## config.mk

```make
export PLATFORM = asap7
export DESIGN_NAME = fitbit_display_sequencer
export DESIGN_NICKNAME = d
export VERILOG_FILES = /design/src/rtl/fitbit_display_sequencer.sv
export SDC_FILE = /design/constraint.sdc
export NUM_CORES = 1
export LEC_CHECK = 0
export ABC_CLOCK_PERIOD_IN_PS = 405
export BUFFER_PORTS_ARGS = -buffer_cell BUFx2_ASAP7_75t_R
export CAP_MARGIN = 20
export CORE_UTILIZATION = 58
export CORNER = BC
export DETAILED_ROUTE_END_ITERATION = 6
export GPL_TIMING_DRIVEN = 0
export MAX_ROUTING_LAYER = M5
export PLACE_DENSITY = 0.87
export SLEW_MARGIN = 20
export SYNTH_ARGS = -nofsm -noshare
export SYNTH_HDL_FRONTEND = slang
export SYNTH_SLANG_ARGS = --single-unit
```

## constraint.sdc

```tcl
# times in ps, capacitances in fF
create_clock -name clk -period 405 [get_ports clk]
set_input_delay 40.5 -clock clk [delete_from_list [all_inputs] [get_ports clk]]
set_output_delay 40.5 -clock clk [all_outputs]
set_load 10 [all_outputs]
```

## src/rtl/fitbit_display_sequencer.sv

```systemverilog
// Display-channel sequencer: picks one of NUM_CH metric channels for the
// seven-segment driver, rotating every DWELL_SEC seconds in auto mode or on a
// button edge in manual mode. Also emits a once-per-second strobe and a
// one-cycle strobe whenever the shown channel changes.
module fitbit_display_sequencer #(
  parameter int NUM_CH    = 4,
  parameter int DATA_W    = 16,
  parameter int TICK_DIV  = 100_000_000,
  parameter int DWELL_SEC = 2
) (
  input  logic                      clk,
  input  logic                      reset,
  input  logic                      start,
  input  logic                      manual,
  input  logic                      next_btn,
  input  logic [NUM_CH*DATA_W-1:0]  ch_data,
  input  logic [NUM_CH-1:0]         ch_alt,
  output logic [DATA_W-1:0]         disp_data,
  output logic                      disp_alt,
  output logic [$clog2(NUM_CH)-1:0] cur_ch,
  output logic                      sec_tick,
  output logic                      ch_change
);
  localparam int CH_W = $clog2(NUM_CH);
  localparam int PS_W = (TICK_DIV > 1) ? $clog2(TICK_DIV) : 1;
  localparam int DW_W = $clog2(DWELL_SEC + 1);

  localparam logic [PS_W-1:0] PS_LAST = PS_W'(TICK_DIV - 1);
  localparam logic [DW_W-1:0] DW_LAST = DW_W'(DWELL_SEC - 1);
  localparam logic [CH_W-1:0] CH_LAST = CH_W'(NUM_CH - 1);

  typedef enum logic [1:0] {IDLE, AUTO, MANUAL} state_t;

  // channel k lives at ch_data[k*DATA_W +: DATA_W]; view it as a packed array
  logic [NUM_CH-1:0][DATA_W-1:0] ch_vec;
  assign ch_vec = ch_data;

  state_t            state_q,     state_d;
  logic [CH_W-1:0]   cur_ch_q,    cur_ch_d;
  logic [PS_W-1:0]   ps_q,        ps_d;
  logic [DW_W-1:0]   dwell_q,     dwell_d;
  logic              btn_q,       btn_d;
  logic              sec_tick_q,  sec_tick_d;
  logic              ch_change_q, ch_change_d;
  logic [DATA_W-1:0] disp_data_q, disp_data_d;
  logic              disp_alt_q,  disp_alt_d;
  logic              adv;
  logic              btn_rise;

  assign btn_rise = next_btn & ~btn_q;

  // next-state: prescaler, mode FSM, dwell counter, channel advance, display mux
  always_comb begin
    state_d     = state_q;
    cur_ch_d    = cur_ch_q;
    dwell_d     = dwell_q;
    adv         = 1'b0;
    // prescaler free-runs in every state; sec_tick_q mirrors ps_q == PS_LAST
    ps_d        = sec_tick_q ? '0 : ps_q + PS_W'(1);
    sec_tick_d  = (ps_d == PS_LAST);
    btn_d       = next_btn;

    unique case (state_q)
      MANUAL: begin
        if (manual) begin
          if (btn_rise) adv = 1'b1;
        end else if (start) begin
          state_d = AUTO;
          dwell_d = '0;
        end else begin
          state_d = IDLE;
        end
      end
      AUTO: begin
        // manual or a falling start pre-empts an advance landing on the same tick
        if (manual)      state_d = MANUAL;
        else if (!start) state_d = IDLE;
        else if (sec_tick_q) begin
          if (dwell_q == DW_LAST) begin
            adv     = 1'b1;
            dwell_d = '0;
          end else begin
            dwell_d = dwell_q + DW_W'(1);
          end
        end
      end
      default: begin
        if (manual) state_d = MANUAL;
        else if (start) begin
          state_d = AUTO;
          dwell_d = '0;
        end
      end
    endcase

    // explicit wrap: NUM_CH need not be a power of two
    if (adv) cur_ch_d = (cur_ch_q == CH_LAST) ? '0 : cur_ch_q + CH_W'(1);

    ch_change_d = adv;
    disp_data_d = ch_vec[cur_ch_q];
    disp_alt_d  = ch_alt[cur_ch_q];
  end

  // all state and registered outputs; async reset clears everything at once
  always_ff @(posedge clk or posedge reset) begin
    if (reset) begin
      state_q     <= IDLE;
      cur_ch_q    <= '0;
      ps_q        <= '0;
      dwell_q     <= '0;
      btn_q       <= 1'b0;
      sec_tick_q  <= 1'b0;
      ch_change_q <= 1'b0;
      disp_data_q <= '0;
      disp_alt_q  <= 1'b0;
    end else begin
      state_q     <= state_d;
      cur_ch_q    <= cur_ch_d;
      ps_q        <= ps_d;
      dwell_q     <= dwell_d;
      btn_q       <= btn_d;
      sec_tick_q  <= sec_tick_d;
      ch_change_q <= ch_change_d;
      disp_data_q <= disp_data_d;
      disp_alt_q  <= disp_alt_d;
    end
  end

  assign disp_data = disp_data_q;
  assign disp_alt  = disp_alt_q;
  assign cur_ch    = cur_ch_q;
  assign sec_tick  = sec_tick_q;
  assign ch_change = ch_change_q;

endmodule
```

==> results.yml, run 1 <==
sta:
  setup_ws_ps: 136
  setup-tns-final_ps: 0
  hold_viol: 0
  hold-worst-slack_ps: 2.79
  max-slew-margin-rel: 0.490
  slew_viol_final: 0
  worst_pin_slew_ps: 163
  rsz0062_at_grt: "false"
  finalCritPeriodShare: 0.665
  setup_violations: 0
  skew_ps: 5.53
  min_period_ps: 269
  fmax_mhz: 3710
setup_path:
  crit_family: "simple AND/OR/NAND/NOR gates"
  path_cells: "OR4x1 > BUFx6f > OR3x2 > BUFx6f > OA21x2 > AOI22x1 > AND5x1 > AND4x2"
  cp_slowest_cell: "DFFASRHQNx1"
  path_class: "flop to flop"
  reg2reg_slack_ps: 136
  worstSetupStartpointType: "flop"
  slowest_delay_ps: 64
  critPathCaptureType: "flop"
  critical_path_required_ps: 436
  crit_top_cell: "BUFx6f"
  cp.arrival_ps: 300
  crit_buf_inv: 2
  critPathMaxFanout: 10
pwr:
  ir_drop_uv: 3730
  switchingPower_mw: 0.351
  comb_power_share: 0.609
  switching_share: 0.444
  power_frac_seq: 0.274
  intPower_mw: 0.439
  powerDensity_nw_per_um2: 13800
  p_clk_frac: 0.117
  leakagePower_nw: 30.0
clock_network:
  cts_resized: 0
  cts_hold_buf: 1
  cts_tree: "done"
  cts_setup_buffers: 0
  clk_pin_slew_ps: 39
  cts-root-buf: "BUFx2"
  clock_sinks: 53
  clockBufferDepth: 2
  htreeDepth: 2
  cts_buffers: 5
  clk_latency_ps: 45
job:
  cap_viol_max_count: 0
final_layout:
  finalNonFillerCells: 555
  layout.nets: 563
  synthToLayoutAreaGrowth_pct: 25.7
  antennaDiodeCount: 0
  layout-drive-gt1-share: 0.466
placed_design:
  dpl.cell_count: 546
  hpwlAfterDp_um: 712
  dp_slack_ps: 144
  port_buffers: 93
  gp_congestion: 0.598
detailed_routing:
  ant_nets: 0
  wl_m4_um: 102
  wl_per_cell_um: 1.56
  top_layer_used: "M5"
  dr_wl_m3_um: 425
  dr.pass1.iters: 4
  drt_wl_total_um: 864
  vias: 3357
  wl_m2_um: 307
  drt-initial-drc-count: 98
  drc: 0
  via_per_inst: 6.05
global_route:
  track_usage: 0.120
  grt_pass1_wl_mm: 1.47
  grt_overflow: 0
  grt_max_degree: 54
  grt_pass1_vias: 3422
status:
  status: "finished, final reports clean"
floorplan:
  rows: 32
  dieHeight_um: 10.9
  start_util: 0.598
  ios: 94
  dieArea_sq_um: 118
  die_w_um: 10.9
  core_area_sq_um: 76.0
yosys:
  ys_warn_count: 1
  synth_cells: 337
  synth.distinct_cells: 32
  synthFlopType: "DFFASRHQNx1"
  synth.ff_latch_count: 53
  avgSynthCellArea_sq_um: 0.135
  syn-cell-area_sq_um: 45.5
  async_flop_share: 1.00
  ys_seq_area_frac: 0.442
hold_path:
  worst_hold_path_type: "input port to flop"
-- state kept, by name, indices dropped and copies added, names as in the netlist --
| name | flops |
|---|---|
| btn_q | 1 |
| state_q | 2 |
| dwell_q | 2 |
| cur_ch | 2 |
| disp_alt | 1 |
| ps_q | 27 |
| ch_change | 1 |
| sec_tick | 1 |
| disp_data | 16 |
-- cells by family after synthesis --
group,count (synthesis),share of synthesized area
and+or+nand+nor,138,0.287
AOI/OAI and AO/OA,79,0.173
buffers and inverters,59,0.0718
DFF,53,0.442
xor gates and xnor gates,7,0.0247
other,1,0.000962
-- cells in the mapped netlist (all sizes together) (4+ instances only) --
cell       number  area share
AND3           18       0.035
OR4             4      0.0096
DFFASRHQN      53        0.44
OA21           20       0.045
AO21           44       0.085
NOR2            4      0.0077
XNOR2           4       0.014
NAND2           8       0.015
BUF            17       0.031
AND4           10       0.023
AOI21           4       0.010
OR3            11       0.022
AND2           46       0.088
OR2            25       0.050
NOR3            6       0.021
OAI21           6       0.015
INV            42       0.041
-- layout by cell type, fill, tap and decap left out --
master and count:
BUFx2 112, DFFASRHQNx1 53, TIEHIx1 53, AND2x2 46, AO21x1 44, INVx1 40
OR2x2 22, OA21x2 20, AND3x1 18, OR3x1 9, AND4x1 8, NAND2x1 8
OAI21x1 6, NOR3x1 6, XNOR2x2 4, NOR2x1 4, AOI21x1 4, OR5x1 3
OR2x4 3, XOR2x2 3, AND5x1 3, INVx5 3, BUFx3 2, INVx2 2
OR4x2 2, OR4x1 2, BUFx6f 2, OR3x2 2, OA211x2 2, AND4x2 2
OA31x2 1, AO31x2 1, AOI22x1 1
-- path summary, 6_finish.rpt --
path / startpoint / endpoint / cells past startpoint
max in group asynchronous: reset / state_q[1] / 2
min: next_btn / btn_q / 2
max: ps_q[0] / sec_tick / 8
min in group asynchronous: reset / disp_data[1] / 2
max reg2reg: ps_q[0] / sec_tick / 8
min reg2reg: dwell_q[1] / dwell_q[1] / 1
-- power by group through the flow --
stage          clock network (mW)  logic (mW)  registers, mW
2_1_floorplan                   0       0.401          0.220
3_3_place_gp                    0       0.479          0.221
3_5_place_dp                    0       0.482          0.222
4_1_cts                    0.0933       0.483          0.217
5_1_grt                    0.0980       0.499          0.218
6_report                   0.0925       0.481          0.216
-- layout make-up --
| cell class | instances | area (sq um) |
|---|---|---|
| fillers | 414 | 18.9 |
| multi-input cells | 224 | 22.1 |
| well taps | 64 | 1.87 |
| tie cells | 53 | 2.32 |
| plain buffers | 17 | 1.41 |
| repair buffers | 94 | 6.85 |
| flip-flops and latches | 53 | 20.1 |
| inverters | 42 | 1.87 |
| clock buffers | 5 | 0.365 |
| clock inverters | 3 | 0.306 |
-- metal layers --
| metal | vias up | track usage |
|---|---|---|
| M6 | 0 | - |
| M5 | 0 | 0.0271 |
| M2 | 1744 | 0.192 |
| M7 | - | - |
| M1 | 1368 | - |
| M3 | 203 | 0.188 |
| M4 | 42 | 0.0465 |
-- through the flow --
| step | utilization | total power, mW | instance area [sq um] |
|---|---|---|---|
| 5_1_grt | 0.752 | 0.816 | 57.2 |
| 4_1_cts | 0.752 | 0.793 | 57.2 |
| 3_5_place_dp | 0.742 | 0.704 | 56.4 |
| 6_report | 0.752 | 0.790 | 57.2 |
| 2_1_floorplan | - | 0.622 | 47.7 |
| 3_3_place_gp | 0.742 | 0.701 | 56.4 |
Power figures use the tool's default switching activity.
==> inputs of run 2 (changes only) <==
Settings changed: ABC_CLOCK_PERIOD_IN_PS 405 to 260, CORE_UTILIZATION 58 to 54, PLACE_DENSITY 0.87 to 0.82.
Clock period 405 ps to 260 ps, I/O delays scaled along.
==> results.yml, run 2 (synthesis gave the netlist of run 1 again) <==
sta:
  hold-worst-slack_ps: 4.33
  skew_ps: 5.22
  setup_ws_ps: 6.35
  min_period_ps: 254
  setup-tns-final_ps: 0
  rsz0062_at_grt: "false"
  worst_pin_slew_ps: 161
  max-slew-margin-rel: 0.496
  hold_viol: 0
  setup_violations: 0
  fmax_mhz: 3940
  finalCritPeriodShare: 0.976
  slew_viol_final: 0
status:
  status: "finished, final reports clean"
clock_network:
  cts_resized: 0
  cts_tree: "done"
  clk_pin_slew_ps: 36
  cts_buffers: 5
  cts-root-buf: "BUFx2"
  clock_sinks: 53
  clk_latency_ps: 43
  clockBufferDepth: 2
  htreeDepth: 2
detailed_routing:
  ant_nets: 0
  drt-initial-drc-count: 70
  vias: 3472
  drt_wl_total_um: 892
  via_per_inst: 6.03
  drc: 0
  wl_per_cell_um: 1.55
  dr.pass1.iters: 4
hold_path:
  hold_path_depth: 3
  whs_endpoint: "btn_q"
  min_from: "next_btn"
  worst_hold_path_type: "input port to flop"
placed_design:
  gp_congestion: 0.615
  port_buffers: 93
  dp_slack_ps: -3.05
  hpwlAfterDp_um: 728
setup_path:
  critical_path_required_ps: 289
  slowest_delay_ps: 55
  path_cells: "OR4x1 > BUFx6f > OR3x2 > BUFx6f > OA21x2 > AOI22x1 > AND5x1 > AND4x2"
  worstSetupStartpointType: "flop"
  critPathCaptureType: "flop"
  critPathLaunch: "ps_q[3]"
  reg2reg_slack_ps: 6
  critPathMaxFanout: 8
  rr_startpoint: "ps_q[3]"
  worstRegToRegCells: 8
  cp.arrival_ps: 283
  path_class: "flop to flop"
  crit_top_cell: "BUFx6f"
  worst_r2r_endpoint: "sec_tick"
  cp_slowest_cell: "DFFASRHQNx1"
global_route:
  grt_pass1_vias: 3543
  track_usage: 0.119
  grt_max_degree: 54
  grt_pass1_wl_mm: 1.51
  grt_overflow: 0
final_layout:
  num-fill-cells: 447
  final_core_util: 0.724
  largest_reg_flops: 27
  layout_common_cells: "116 x BUFx2, 53 x DFFASRHQNx1, 53 x TIEHIx1"
  synthToLayoutAreaGrowth_pct: 29.4
  layout-drive-gt1-share: 0.486
  regMostFlops: "ps_q"
  antennaDiodeCount: 0
  layout.nets: 582
  final_common_cell: "BUFx2"
floorplan:
  dieHeight_um: 11.2
  dieArea_sq_um: 125
  die_w_um: 11.2
  ios: 94
  rows: 33
  start_util: 0.559
  core_area_sq_um: 81.3
pwr:
  switching_share: 0.435
  comb_power_share: 0.608
  leakagePower_nw: 32.3
  p_clk_frac: 0.119
  power_frac_seq: 0.274
  ir_drop_uv: 4500
  powerDensity_nw_per_um2: 20900
  intPower_mw: 0.696
  switchingPower_mw: 0.536
job:
  cap_viol_max_count: 0
[run 2: changes by cell type in the layout (fill, tap and decap cells not counted), sizes merged]
cell,delta
BUF,+20
INV,-1
[run 2: what timing repair did]
action,in CTS,in global routing
pin swaps,0,1
endpoints found under the hold margin,3,0
setup endpoints to repair,1,1
setup buffers,6,9
hold buffers,5,0
[run 2: per-layer routing]
metal,routed length (um),track usage,vias up,part of all wire
M7,0,-,-,0
M6,0,-,0,0
M5,26,0.0196,0,0.029
M4,95,0.0425,35,0.11
M3,447,0.196,207,0.50
M2,323,0.187,1824,0.36
M1,-,-,1406,-
[run 2: how the worst max path moves through the flow]
stage	end
global placement	sec_tick
floorplan	sec_tick
global route	sec_tick
detailed placement	sec_tick
finish	sec_tick
CTS	sec_tick
[run 2: final cells by class]
| class | instances | area, sq um | area share |
|---|---|---|---|
| multi-input cells | 224 | 22.1 | 0.375 |
| flip-flops and latches | 53 | 20.1 | 0.341 |
| repair buffers | 113 | 8.46 | 0.144 |
| tie cells | 53 | 2.32 | 0.0394 |
| well taps | 66 | 1.92 | 0.0327 |
| inverters | 42 | 1.87 | 0.0317 |
| plain buffers | 17 | 1.41 | 0.0240 |
| clock buffers | 6 | 0.539 | 0.00917 |
| clock inverters | 2 | 0.160 | 0.00273 |
[run 2: metrics by stage]
step | cell area [sq um] | std cells | power (mW)
2_1_floorplan | 47.7 | 389 | 0.969
3_3_place_gp | 56.5 | 548 | 1.09
3_5_place_dp | 56.5 | 548 | 1.10
4_1_cts | 58.1 | 567 | 1.24
5_1_grt | 58.8 | 576 | 1.27
6_report | 58.8 | 576 | 1.23
[run 2: power by group through the flow]
stage | clock (mW) | combinational (mW) | sequential [mW]
after floorplan | 0 | 0.625 | 0.343
after global placement | 0 | 0.746 | 0.345
after detailed placement | 0 | 0.751 | 0.345
after CTS | 0.148 | 0.754 | 0.337
after global routing | 0.155 | 0.779 | 0.340
final | 0.146 | 0.748 | 0.337
[run 2: critical path, delay by kind of cell, from the launching register on]
kind | cells | cell delay, ps
DFF | 1 | 55
and+or+nand+nor | 4 | 117
AOI/OAI and AO/OA | 2 | 29
buffers and inverters | 2 | 35
==> inputs of run 3 (changes only) <==
Settings changed: PLACE_DENSITY 0.82 to 0.88.
==> results.yml, run 3 (synthesis gave the netlist of run 1 again) <==
final_layout:
  layout-drive-gt1-share: 0.484
  layout_common_cells: "117 x BUFx2, 53 x DFFASRHQNx1, 53 x TIEHIx1"
  synthToLayoutAreaGrowth_pct: 28.8
  layout.nets: 580
  regMostFlops: "ps_q"
  largest_reg_flops: 27
  finalNonFillerCells: 574
  antennaDiodeCount: 0
  final_common_cell: "BUFx2"
hold_path:
  min_from: "next_btn"
  worst_hold_path_type: "input port to flop"
  whs_endpoint: "btn_q"
  hold_path_depth: 3
sta:
  min_period_ps: 257
  setup-tns-final_ps: 0
  worst_pin_slew_ps: 168
  skew_ps: 4.81
  slew_viol_final: 0
  max-slew-margin-rel: 0.476
  finalCritPeriodShare: 0.988
  fmax_mhz: 3890
  hold_viol: 0
  setup_violations: 0
detailed_routing:
  dr.pass1.iters: 5
  drt-initial-drc-count: 82
  via_per_inst: 6.00
  dr_wl_m3_um: 434
  drc: 0
  wl_m4_um: 121
  ant_nets: 0
  vias: 3444
  drt_wl_total_um: 880
  wl_m2_um: 301
  wl_per_cell_um: 1.53
setup_path:
  critical_path_required_ps: 291
  critPathMaxFanout: 10
  worst_r2r_endpoint: "sec_tick"
  critPathCaptureType: "flop"
  path_class: "flop to flop"
  cp.arrival_ps: 287
  worstRegToRegCells: 8
  reg2reg_slack_ps: 3
  worstSetupStartpointType: "flop"
  rr_startpoint: "ps_q[3]"
pwr:
  ir_drop_uv: 4800
  leakagePower_nw: 31.9
  powerDensity_nw_per_um2: 20800
clock_network:
  cts_buffers: 5
  htreeDepth: 2
  cts-root-buf: "BUFx2"
  cts_tree: "done"
  clk_latency_ps: 43
  clock_sinks: 53
  clk_pin_slew_ps: 35
  clockBufferDepth: 2
global_route:
  grt_pass1_wl_mm: 1.48
  grt_max_degree: 54
  grt_overflow: 0
  grt_pass1_vias: 3470
  track_usage: 0.117
floorplan:
  core_area_sq_um: 81.3
  dieArea_sq_um: 125
  die_w_um: 11.2
  rows: 33
  ios: 94
  start_util: 0.559
  dieHeight_um: 11.2
job:
  cap_viol_max_count: 0
placed_design:
  gp_congestion: 0.603
  dpl.cell_count: 548
  hpwlAfterDp_um: 698
  port_buffers: 93
status:
  status: "finished, final reports clean"
-- run 3: changes by cell type in the layout (fill, tap and decap cells not counted) --
cell	delta
BUFx8	-1
BUFx2	+1
INVx5	+1
BUFx3	-2
INVx4	-1
-- run 3: area by class of cell --
class	instances	area [sq um]
Fill cell	427	22.7
Inverter	42	1.87
Tap cell	66	1.92
Buffer	17	1.41
Timing Repair Buffer	111	8.28
Tie cell	53	2.32
Sequential cell	53	20.1
Multi-Input combinational cell	224	22.1
Clock inverter	2	0.175
Clock buffer	6	0.437
-- run 3: routing by layer --
metal  up-vias  track usage  part of all wire
M2        1780        0.184              0.34
M3         227        0.188              0.49
M5           0       0.0185             0.026
M6           0            -                 0
M4          35       0.0481              0.14
M1        1402            -                 -
M7           -            -                 0
-- run 3: metrics by stage --
stage	area, sq um	utilization	hold slack, ps	setup WS, ps	power (mW)
after global routing	58.6	0.720	1.25	-2.71	1.26
final	58.6	0.720	4.44	3.05	1.22
after global placement	56.5	0.694	28.2	0.134	1.09
after detailed placement	56.5	0.694	28.2	-1.68	1.10
after CTS	58.0	0.713	3.26	1.54	1.23
after floorplan	47.7	-	16.0	9.29	0.969
-- run 3: timing repair --
| action | CTS | global route |
|---|---|---|
| hold buffers | 5 | 0 |
| pin swaps | 0 | 1 |
| hold endpoints to repair | 3 | 0 |
| gates resized for setup | 0 | 0 |
| endpoints found under the setup margin | 1 | 1 |
| gates cloned | 0 | 0 |
| setup buffers | 6 | 7 |
-- run 3: how the worst max path moves through the flow --
stage | from | end | slack (ps)
after floorplan | ps_q[0] | sec_tick | 9
after global placement | ps_q[0] | sec_tick | 0.1
after detailed placement | ps_q[0] | sec_tick | -2
after CTS | ps_q[3] | sec_tick | 2
after global routing | ps_q[3] | sec_tick | -3
final | ps_q[3] | sec_tick | 3
-- run 3: worst max-delay path, cell delays in order (launching register included) --
cell and delay (ps):
DFFASRHQNx1 53, OR4x1 32, BUFx6f 17, OR3x2 34, BUFx6f 20, OA21x2 20
AOI22x1 10, AND5x1 31, AND4x2 24
-- run 3: power breakdown --
group	switching (mW)	internal (mW)	leakage, nW
sequential	0.0170	0.319	5.82
clock	0.0987	0.0373	0.391
combinational	0.420	0.327	25.7
